==> config.mk <==
export PLATFORM = asap7
export DESIGN_NAME = vec_alu_vv_pipe_flat
export DESIGN_NICKNAME = d
export VERILOG_FILES = /design/src/rtl/vec_alu_vv_pipe_if.sv /design/src/rtl/vec_alu_vv_pipe.sv /design/src/flat_wrapper.sv
export SDC_FILE = /design/constraint.sdc
export NUM_CORES = 2
export LEC_CHECK = 0
export BUFFER_PORTS_ARGS = -buffer_cell BUFx2_ASAP7_75t_R
export CORE_AREA = 1.5 1.5 39 39.2
export CORNER = BC
export DETAILED_ROUTE_END_ITERATION = 6
export DIE_AREA = 0 0 40.5 40.7
export GPL_TIMING_DRIVEN = 0
export PLACE_DENSITY = 0.84
export SYNTH_ARGS = -nofsm -noshare
export SYNTH_HDL_FRONTEND = slang
export SYNTH_SLANG_ARGS = --single-unit
==> constraint.sdc <==
# times in ps, capacitances in fF
create_clock -name clk -period 490 [get_ports clk]
set_input_delay 49 -clock clk [delete_from_list [all_inputs] [get_ports clk]]
set_output_delay 49 -clock clk [all_outputs]
set_load 0.5 [all_outputs]
==> src/rtl/vec_alu_vv_pipe_if.sv <==
// vec_alu_vv_pipe_if: operand/result valid-ready bundle for vec_alu_vv_pipe.
// VEC_ALU_OVF_FLAGS_EN adds the per-lane ovf flag vector.
interface vec_alu_vv_pipe_if #(
    parameter int LANES  = 24,
    parameter int LANE_W = 8,
    parameter int VEC_W  = LANES * LANE_W
);
    logic             in_valid;
    logic             in_ready;
    logic [VEC_W-1:0] op1;
    logic [VEC_W-1:0] op2;
    logic [2:0]       funct;
    logic [LANES-1:0] mask;
    logic             out_valid;
    logic             out_ready;
    logic [VEC_W-1:0] result;
`ifdef VEC_ALU_OVF_FLAGS_EN
    logic [LANES-1:0] ovf;
    modport master (output in_valid, op1, op2, funct, mask, out_ready,
                    input in_ready, out_valid, result, ovf);
    modport slave (input in_valid, op1, op2, funct, mask, out_ready,
                   output in_ready, out_valid, result, ovf);
`else
    modport master (output in_valid, op1, op2, funct, mask, out_ready,
                    input in_ready, out_valid, result);
    modport slave (input in_valid, op1, op2, funct, mask, out_ready,
                   output in_ready, out_valid, result);
`endif
endinterface

==> src/rtl/vec_alu_vv_pipe.sv <==
// vec_alu_vv_pipe: 2-stage valid/ready vector ALU, LANES x LANE_W lanes, eight element-wise ops.
// Define VEC_ALU_OVF_FLAGS_EN to add registered per-lane overflow/saturation flags.
module vec_alu_vv_pipe #(
    parameter int LANES  = 24,
    parameter int LANE_W = 8,
    parameter int VEC_W  = LANES * LANE_W
) (
    input logic              clk,
    input logic              rst_n,
    vec_alu_vv_pipe_if.slave bus
);
    logic             s1_valid_q, s1_valid_d, s2_valid_q, s2_valid_d;
    logic [VEC_W-1:0] op1_q, op1_d, op2_q, op2_d, result_q, result_d, lane_res;
    logic [2:0]       funct_q, funct_d;
    logic [LANES-1:0] mask_q, mask_d;
    logic             s2_adv, s2_load, in_fire;

    always_comb begin
        s2_adv     = !s2_valid_q || bus.out_ready;
        s2_load    = s1_valid_q && s2_adv;
        in_fire    = bus.in_valid && (!s1_valid_q || s2_adv);
        s1_valid_d = in_fire || (s1_valid_q && !s2_load);
        s2_valid_d = s2_load || (s2_valid_q && !bus.out_ready);
        op1_d      = in_fire ? bus.op1 : op1_q;
        op2_d      = in_fire ? bus.op2 : op2_q;
        funct_d    = in_fire ? bus.funct : funct_q;
        mask_d     = in_fire ? bus.mask : mask_q;
        result_d   = s2_load ? lane_res : result_q;
    end

    assign bus.in_ready  = !s1_valid_q || s2_adv;
    assign bus.out_valid = s2_valid_q;
    assign bus.result    = result_q;

    always_ff @(posedge clk) begin
        if (!rst_n) begin
            s1_valid_q <= 1'b0;
            s2_valid_q <= 1'b0;
            result_q   <= '0;
        end else begin
            s1_valid_q <= s1_valid_d;
            s2_valid_q <= s2_valid_d;
            result_q   <= result_d;
        end
    end

    always_ff @(posedge clk) begin
        op1_q   <= op1_d;
        op2_q   <= op2_d;
        funct_q <= funct_d;
        mask_q  <= mask_d;
    end

`ifdef VEC_ALU_OVF_FLAGS_EN
    logic [LANES-1:0] lane_ovf, ovf_q, ovf_d;
`endif

    // Each lane computes in LANE_W+1 bits so carries/borrows never reach a neighbour.
    for (genvar i = 0; i < LANES; i++) begin : g_lane
        logic [LANE_W-1:0] a, b, sat, r;
        logic [LANE_W:0]   sum, diff;
        logic              sov_add, sov_sub;
        always_comb begin
            a       = op1_q[i*LANE_W +: LANE_W];
            b       = op2_q[i*LANE_W +: LANE_W];
            sum     = {1'b0, a} + {1'b0, b};
            diff    = {1'b0, a} - {1'b0, b};
            sov_add = (a[LANE_W-1] == b[LANE_W-1]) && (sum[LANE_W-1] != a[LANE_W-1]);
            sov_sub = (a[LANE_W-1] != b[LANE_W-1]) && (diff[LANE_W-1] != a[LANE_W-1]);
            sat     = a[LANE_W-1] ? {1'b1, {(LANE_W-1){1'b0}}} : {1'b0, {(LANE_W-1){1'b1}}};
            r       = funct_q == 3'd0 ? sum[LANE_W-1:0] :
                      funct_q == 3'd1 ? diff[LANE_W-1:0] :
                      funct_q == 3'd2 ? (sum[LANE_W] ? {LANE_W{1'b1}} : sum[LANE_W-1:0]) :
                      funct_q == 3'd3 ? (diff[LANE_W] ? {LANE_W{1'b0}} : diff[LANE_W-1:0]) :
                      funct_q == 3'd4 ? (sov_add ? sat : sum[LANE_W-1:0]) :
                      funct_q == 3'd5 ? (sov_sub ? sat : diff[LANE_W-1:0]) :
                      funct_q == 3'd6 ? ((a < b) ? a : b) :
                                        ((a < b) ? b : a);
        end
        assign lane_res[i*LANE_W +: LANE_W] = mask_q[i] ? r : a;
`ifdef VEC_ALU_OVF_FLAGS_EN
        assign lane_ovf[i] = mask_q[i] && !(funct_q[2] && funct_q[1]) &&
                             (funct_q[2] ? (funct_q[0] ? sov_sub : sov_add)
                                         : (funct_q[0] ? diff[LANE_W] : sum[LANE_W]));
`endif
    end

`ifdef VEC_ALU_OVF_FLAGS_EN
    always_comb ovf_d = s2_load ? lane_ovf : ovf_q;

    always_ff @(posedge clk) begin
        if (!rst_n) ovf_q <= '0;
        else ovf_q <= ovf_d;
    end

    assign bus.ovf = ovf_q;
`endif
endmodule

==> src/flat_wrapper.sv <==
// flat-port wrapper written by rule: the top's interface ports become plain ports
module vec_alu_vv_pipe_flat 
#(
    parameter int LANES  = 24,
    parameter int LANE_W = 8,
    parameter int VEC_W  = LANES * LANE_W
)
  (clk, rst_n, bus_in_valid, bus_op1, bus_op2, bus_funct, bus_mask, bus_out_ready, bus_in_ready, bus_out_valid, bus_result);
  vec_alu_vv_pipe_if #(.LANES(LANES), .LANE_W(LANE_W), .VEC_W(VEC_W)) bus_i ();
  input logic clk;
  input logic rst_n;
  input wire logic [$bits(bus_i.in_valid)-1:0] bus_in_valid;
  input wire logic [$bits(bus_i.op1)-1:0] bus_op1;
  input wire logic [$bits(bus_i.op2)-1:0] bus_op2;
  input wire logic [$bits(bus_i.funct)-1:0] bus_funct;
  input wire logic [$bits(bus_i.mask)-1:0] bus_mask;
  input wire logic [$bits(bus_i.out_ready)-1:0] bus_out_ready;
  output wire logic [$bits(bus_i.in_ready)-1:0] bus_in_ready;
  output wire logic [$bits(bus_i.out_valid)-1:0] bus_out_valid;
  output wire logic [$bits(bus_i.result)-1:0] bus_result;
  assign bus_i.in_valid = bus_in_valid;
  assign bus_i.op1 = bus_op1;
  assign bus_i.op2 = bus_op2;
  assign bus_i.funct = bus_funct;
  assign bus_i.mask = bus_mask;
  assign bus_i.out_ready = bus_out_ready;
  assign bus_in_ready = bus_i.in_ready;
  assign bus_out_valid = bus_i.out_valid;
  assign bus_result = bus_i.result;
  vec_alu_vv_pipe #(.LANES(LANES), .LANE_W(LANE_W), .VEC_W(VEC_W)) u_core (.clk(clk), .rst_n(rst_n), .bus(bus_i));
endmodule
After elaboration in Yosys (flattened, before gate mapping)
Index checks and enable logic that the tools add are counted.
Storage, ports and cells
  flip-flop bits (word level): 605
  input bits: 415
  output and inout bits: 194
  word-level logic and storage cells: 602
Operators by class
  add/sub/neg operators: 48
  magnitude comparators: 24
  equal/unequal tests: 102
  multiplexer cells: 360
  reduce and logical (&&, ||, !) cells: 61
Operators with widths (count)
  two-way mux 8 bit: 360
  adder 8 x 8 -> 9 bit: 24
  subtractor 8 x 8 -> 9 bit: 24
  less-than comparator 8 bit: 24
  inequality test 1 bit: 72
  logical AND 1 bit: 52
  == test 1 bit: 24
  == test 3 bit, second input constant: 3
  == test 3 x 2 -> 1 bit, second input constant: 2
  zero test 1 bit: 4
  logical OR 1 bit: 4
  == test 3 x 1 -> 1 bit, second input constant: 1
  zero test 3 bit: 1

Depth between registers and ports, before layout
  depth after elaboration: 11
  mapped depth: 16
  depth with buffers taken out: 15

Worst setup path before layout
OpenSTA, ideal clock, no wires.
  path kind: register -> register
  start point: register u_core.op2_q[176]
  end point: register u_core.result_q[181], in the netlist u_core.bus.result[181]
  library setup time: 13.2 ps
  data arrival time: 347.2 ps
  data required time: 476.8 ps
  path slack: 129.6 ps
  cell stages (with the launch flop): 17
  buffers on the path: 2
  period minus slack after synthesis: 360.4 ps
  path through: DFFHQNx1 > INVx1 > AND2x2 > FAx1 > BUFx2 > NOR2x1 > AO221x1 > AO21x1 > AO211x2 > OA211x2 > BUFx2 > AND2x2 > AO21x1 > OA211x2 > OA222x2 > OR4x1 > AOI221x1
On the way
  word-level cells in the longest chain between the ends: 11
  elaborated cells on any way between the ends: 21
  classes of those cells: 2 x add/sub; 1 x order compare; 2 x eq/ne; 14 x mux; 2 x reduce/logical
RTL lines
  start, declared: line vec_alu_vv_pipe.sv:13  | logic [VEC_W-1:0] op1_q, op1_d, op2_q, op2_d, result_q, result_d, lane_res;
  start signal, assigned: line vec_alu_vv_pipe.sv:49  | op2_q <= op2_d;
  subtractor 8 x 8 -> 9 bit: line vec_alu_vv_pipe.sv:67  | diff = {1'b0, a} - {1'b0, b};
  inequality test 1 bit: line vec_alu_vv_pipe.sv:69  | sov_sub = (a[LANE_W-1] != b[LANE_W-1]) && (diff[LANE_W-1] != a[LANE_W-1]);
  logical AND 1 bit: line vec_alu_vv_pipe.sv:69
  two-way mux 8 bit (2 in a row): line vec_alu_vv_pipe.sv:76  | funct_q == 3'd5 ? (sov_sub ? sat : diff[LANE_W-1:0]) :
  two-way mux 8 bit: line vec_alu_vv_pipe.sv:75  | funct_q == 3'd4 ? (sov_add ? sat : sum[LANE_W-1:0]) :
  two-way mux 8 bit: line vec_alu_vv_pipe.sv:74  | funct_q == 3'd3 ? (diff[LANE_W] ? {LANE_W{1'b0}} : diff[LANE_W-1:0]) :
  two-way mux 8 bit: line vec_alu_vv_pipe.sv:73  | funct_q == 3'd2 ? (sum[LANE_W] ? {LANE_W{1'b1}} : sum[LANE_W-1:0]) :
  two-way mux 8 bit: line vec_alu_vv_pipe.sv:72  | funct_q == 3'd1 ? diff[LANE_W-1:0] :
  two-way mux 8 bit (*): line vec_alu_vv_pipe.sv:71  | r = funct_q == 3'd0 ? sum[LANE_W-1:0] :
  two-way mux 8 bit (*): line vec_alu_vv_pipe.sv:80  | assign lane_res[i*LANE_W +: LANE_W] = mask_q[i] ? r : a;
  end signal, assigned: line vec_alu_vv_pipe.sv:43  | result_q <= result_d;
  end, declared: line vec_alu_vv_pipe.sv:13
Every way passes the cells marked *; elsewhere a longest branch is shown, timed or not.
A chain may end at the register's enable or synchronous reset.

Final worst setup path
  start point: register u_core.funct_q[2]
  end point: register u_core.result_q[125], in the netlist u_core.bus.result[125]
On the way
  word-level cells in the longest chain between the ends: 9
  elaborated cells on any way between the ends: 15
  classes of those cells: 6 x eq/ne; 8 x mux; 1 x reduce/logical
RTL lines
  start, declared: line vec_alu_vv_pipe.sv:14  | logic [2:0] funct_q, funct_d;
  start signal, assigned: line vec_alu_vv_pipe.sv:50  | funct_q <= funct_d;
  == test 3 bit: line vec_alu_vv_pipe.sv:77  | funct_q == 3'd6 ? ((a < b) ? a : b) :
  two-way mux 8 bit: line vec_alu_vv_pipe.sv:77
  two-way mux 8 bit: line vec_alu_vv_pipe.sv:76
  two-way mux 8 bit: line vec_alu_vv_pipe.sv:75
  two-way mux 8 bit: line vec_alu_vv_pipe.sv:74
  two-way mux 8 bit: line vec_alu_vv_pipe.sv:73
  two-way mux 8 bit: line vec_alu_vv_pipe.sv:72
  two-way mux 8 bit (*): line vec_alu_vv_pipe.sv:71
  two-way mux 8 bit (*): line vec_alu_vv_pipe.sv:80
Marks and branches as above.

==> impl_metrics.env <==
export IMPL_status="finished, final reports clean"
export IMPL_p_int_mw=5.741
export IMPL_yosysWarnings=1
export IMPL_period_share_pct=91.55
export IMPL_routedWlPerCell_um=4.261
export IMPL_syn_nets=8066
export IMPL_totalWireLength_um=40790
export IMPL_seq_power_share_pct=23.1
export IMPL_synth_area_leaders="DFFHQNx1, AO21x1, BUFx2"
export IMPL_cts_sinks=605
export IMPL_ir_drop_mv=6.480
export IMPL_worst_pin_slew_ps=150.9
export IMPL_numPlacedInstances=8506
export IMPL_drc=0
export IMPL_io_pins=609
export IMPL_synthFlopType="DFFHQNx1"
export IMPL_max_stage_delay_ps=52
export IMPL_htree_num_levels=2
export IMPL_end_kind="flop"
export IMPL_cts_buffers=37
export IMPL_clkLatencyLatePin_ps=82
export IMPL_syn_area_um2=866.2
export IMPL_cap_viol_max_count=0
export IMPL_grt_pass1_wl_um=54010
export IMPL_clk_pin_slew_worst_paths_ps=18
export IMPL_viasPerCell=9.784
export IMPL_leakage_nw=651.1
export IMPL_fin_crit_ps=448.6
export IMPL_area_growth_pct=16.67
export IMPL_finalMaxSlewViolations=0
export IMPL_vias=93660
export IMPL_worstSetupStartpointType="flop"
export IMPL_cts_buffer_depth=3
export IMPL_start_util_pct=61.59
export IMPL_synth_cell_types=47
export IMPL_cts_tree="built"
export IMPL_fin_ws_ps=41.39
export IMPL_die_area_um2=1648
export IMPL_cts_resized_gates=0
export IMPL_rsz0062_at_grt="false"
export IMPL_dp_hpwl_um=28270
export IMPL_power_density_nw_per_um2=9705
export IMPL_port_buffer_count=607
export IMPL_setup_viol=0
export IMPL_grt_pass1_vias=78610
export IMPL_clock_root_buffer="BUFx8"
export IMPL_firstDrtPassIters=6
export IMPL_fin_area_um2=1011
export IMPL_overflow=0
export IMPL_finalHoldViolCount=0
export IMPL_synth_most_common_cell="AO21x1"
export IMPL_place_area_um2=920.6
export IMPL_instances_no_fill=9573
export IMPL_clock_skew_ps=8.152
export IMPL_fp_row_count=139
export IMPL_p_sw_share_pct=41.46
export IMPL_critPathArrivalTime_ps=524
export IMPL_postSynthCellCount=7551
export IMPL_fin_tns_setup_ps=0
export IMPL_path_max_fanout=10
export IMPL_ys_seq_area_share_pct=20.37
export IMPL_clkPwrFrac_pct=17.4
export IMPL_drt_iter0_markers=3538
export IMPL_crit_required_ps=565
export IMPL_p_comb_share_pct=59.6
export IMPL_synth_top_cell_area_share_pct=20.37
export IMPL_fp_dieW_um=40.50
export IMPL_ys_top_cells_by_count="AO21x1, INVx1, BUFx2"
export IMPL_power_switching_mw=4.067
export IMPL_path_cells="INVx1 -> AND3x1 -> BUFx3 -> BUFx2 -> BUFx2 -> BUFx2 -> AND3x1 -> NOR2x1 -> OA211x2 -> AOI211x1 -> AO221x1 -> AO31x2 -> AOI21x1"
export IMPL_gp_congestion=0.7950
export IMPL_totalPowerFinal_mw=9.808
export IMPL_crit_path_frequent_cell="BUFx2"
export IMPL_die_h_um=40.70
export IMPL_path_class="reg2reg"
export IMPL_postRouteAntennaNets=0
export IMPL_place_ws_ps=65.47
export IMPL_synth_top_area_cell="DFFHQNx1"
export IMPL_hp_class="in2reg"
export IMPL_coreArea_um2=1406
export IMPL_ys_ff_latch=605
export IMPL_antenna_cells=0
export IMPL_timing_slew_headroom_pct=52.85
export IMPL_fin_nets=9714
export IMPL_r2r_cells=13
export IMPL_max_freq_mhz=2229
export IMPL_grtUsageTotal_pct=27.83
export IMPL_async_flop_share_pct=0
export IMPL_synth_area_per_cell_um2=0.1147
export IMPL_critPathSlowestCell="DFFHQNx1"
export IMPL_whs_path_depth=4
export IMPL_grt_max_degree=26
export IMPL_drive_gt1_share_pct=47.27
[critical path, delay by kind of cell, from the launching register on]
kind	cells	cell delay [ps]
compound gates	5	87
flops	1	52
simple gates	3	62
buf+inv	5	199
[layout make-up]
cell class / instances / area [µm²]
buffer: 689 / 51.06
clock inverter: 18 / 2.464
clock buffer: 47 / 14.46
multi-input combinational: 5516 / 606.3
inverter: 741 / 32.46
timing repair buffer: 1609 / 117.3
tap: 348 / 10.15
fill: 6858 / 395.9
sequential: 605 / 176.4
[per-layer routing]
layer | vias up | GRT usage [%] | routed length [µm]
M7 | - | 0.2951 | 76
M6 | 69 | 0.6877 | 839
M5 | 829 | 19.90 | 5270
M4 | 4122 | 22.25 | 9597
M3 | 13500 | 48.78 | 16220
M2 | 45670 | 47.90 | 8792
M1 | 29480 | - | -
[cell usage in the layout (no fill, tap or decap), types with 17 or more instances in the layout]
| cell type | instances |
|---|---|
| AND2x2 | 308 |
| AND3x1 | 210 |
| AND4x1 | 31 |
| AO21x1 | 1101 |
| AO221x1 | 287 |
| AO22x1 | 89 |
| AO32x1 | 115 |
| AOI211x1 | 34 |
| AOI21x1 | 137 |
| AOI221x1 | 21 |
| AOI22x1 | 28 |
| BUFx16f | 32 |
| BUFx2 | 2273 |
| BUFx3 | 18 |
| DFFHQNx1 | 605 |
| FAx1 | 100 |
| INVx1 | 738 |
| MAJx2 | 279 |
| NAND2x1 | 438 |
| NAND3x1 | 17 |
| NOR2x1 | 525 |
| OA211x2 | 304 |
| OA21x2 | 405 |
| OA22x2 | 32 |
| OA31x2 | 18 |
| OAI21x1 | 131 |
| OAI22x1 | 30 |
| OR2x2 | 170 |
| OR3x1 | 148 |
| OR4x1 | 63 |
| XNOR2x2 | 298 |
| XOR2x2 | 129 |
[power groups by stage]
stage | sequential (mW) | combinational (mW) | clock, mW
6_report | 2.26 | 5.84 | 1.70
5_1_grt | 2.27 | 5.84 | 1.71
4_1_cts | 2.26 | 5.59 | 1.66
3_5_place_dp | 2.31 | 5.37 | 0
3_3_place_gp | 2.31 | 5.31 | 0
2_1_floorplan | 2.28 | 4.50 | 0
[sequential cells by signal (all words and copies together), names as in the netlist]
signal                cells
u_core.bus.result       192
u_core.op1_q            192
u_core.op2_q            192
u_core.mask_q            24
u_core.funct_q            3
u_core.bus.out_valid      1
u_core.s1_valid_q         1
[path summary, 6_finish.rpt]
kind | start | endpoint | slack (ps)
setup / recovery | u_core.funct_q[2] | u_core.bus.result[125] | 41
hold / removal | bus_op1[33] | u_core.op1_q[33] | 2
setup reg to reg | u_core.funct_q[2] | u_core.bus.result[125] | 41
hold reg to reg | u_core.bus.result[39] | u_core.bus.result[39] | 36
[cell families after synthesis]
logic type / Yosys count / share of synthesized area, %
AO/OA/AOI/OAI: 2783 / 35.64
XOR/XNOR: 432 / 8.007
adder cells (fa/ha/maj): 379 / 6.583
buffers and inverters: 1430 / 9.641
flip-flops: 605 / 20.37
AND/OR/NAND/NOR: 1922 / 19.76
[through the flow]
stage	utilization, %	hold WS (ps)
after CTS	71.85	0.01030
final	71.85	2.178
after detailed placement	65.46	35.38
after global placement	65.46	35.22
after floorplan	-	34.04
after global routing	71.85	0.1353
[repair_timing]
action	CTS	global route
hold endpoints to repair	412	0
hold buffers	1002	0
setup buffers	0	0
(Power assumes the default switching activity.)
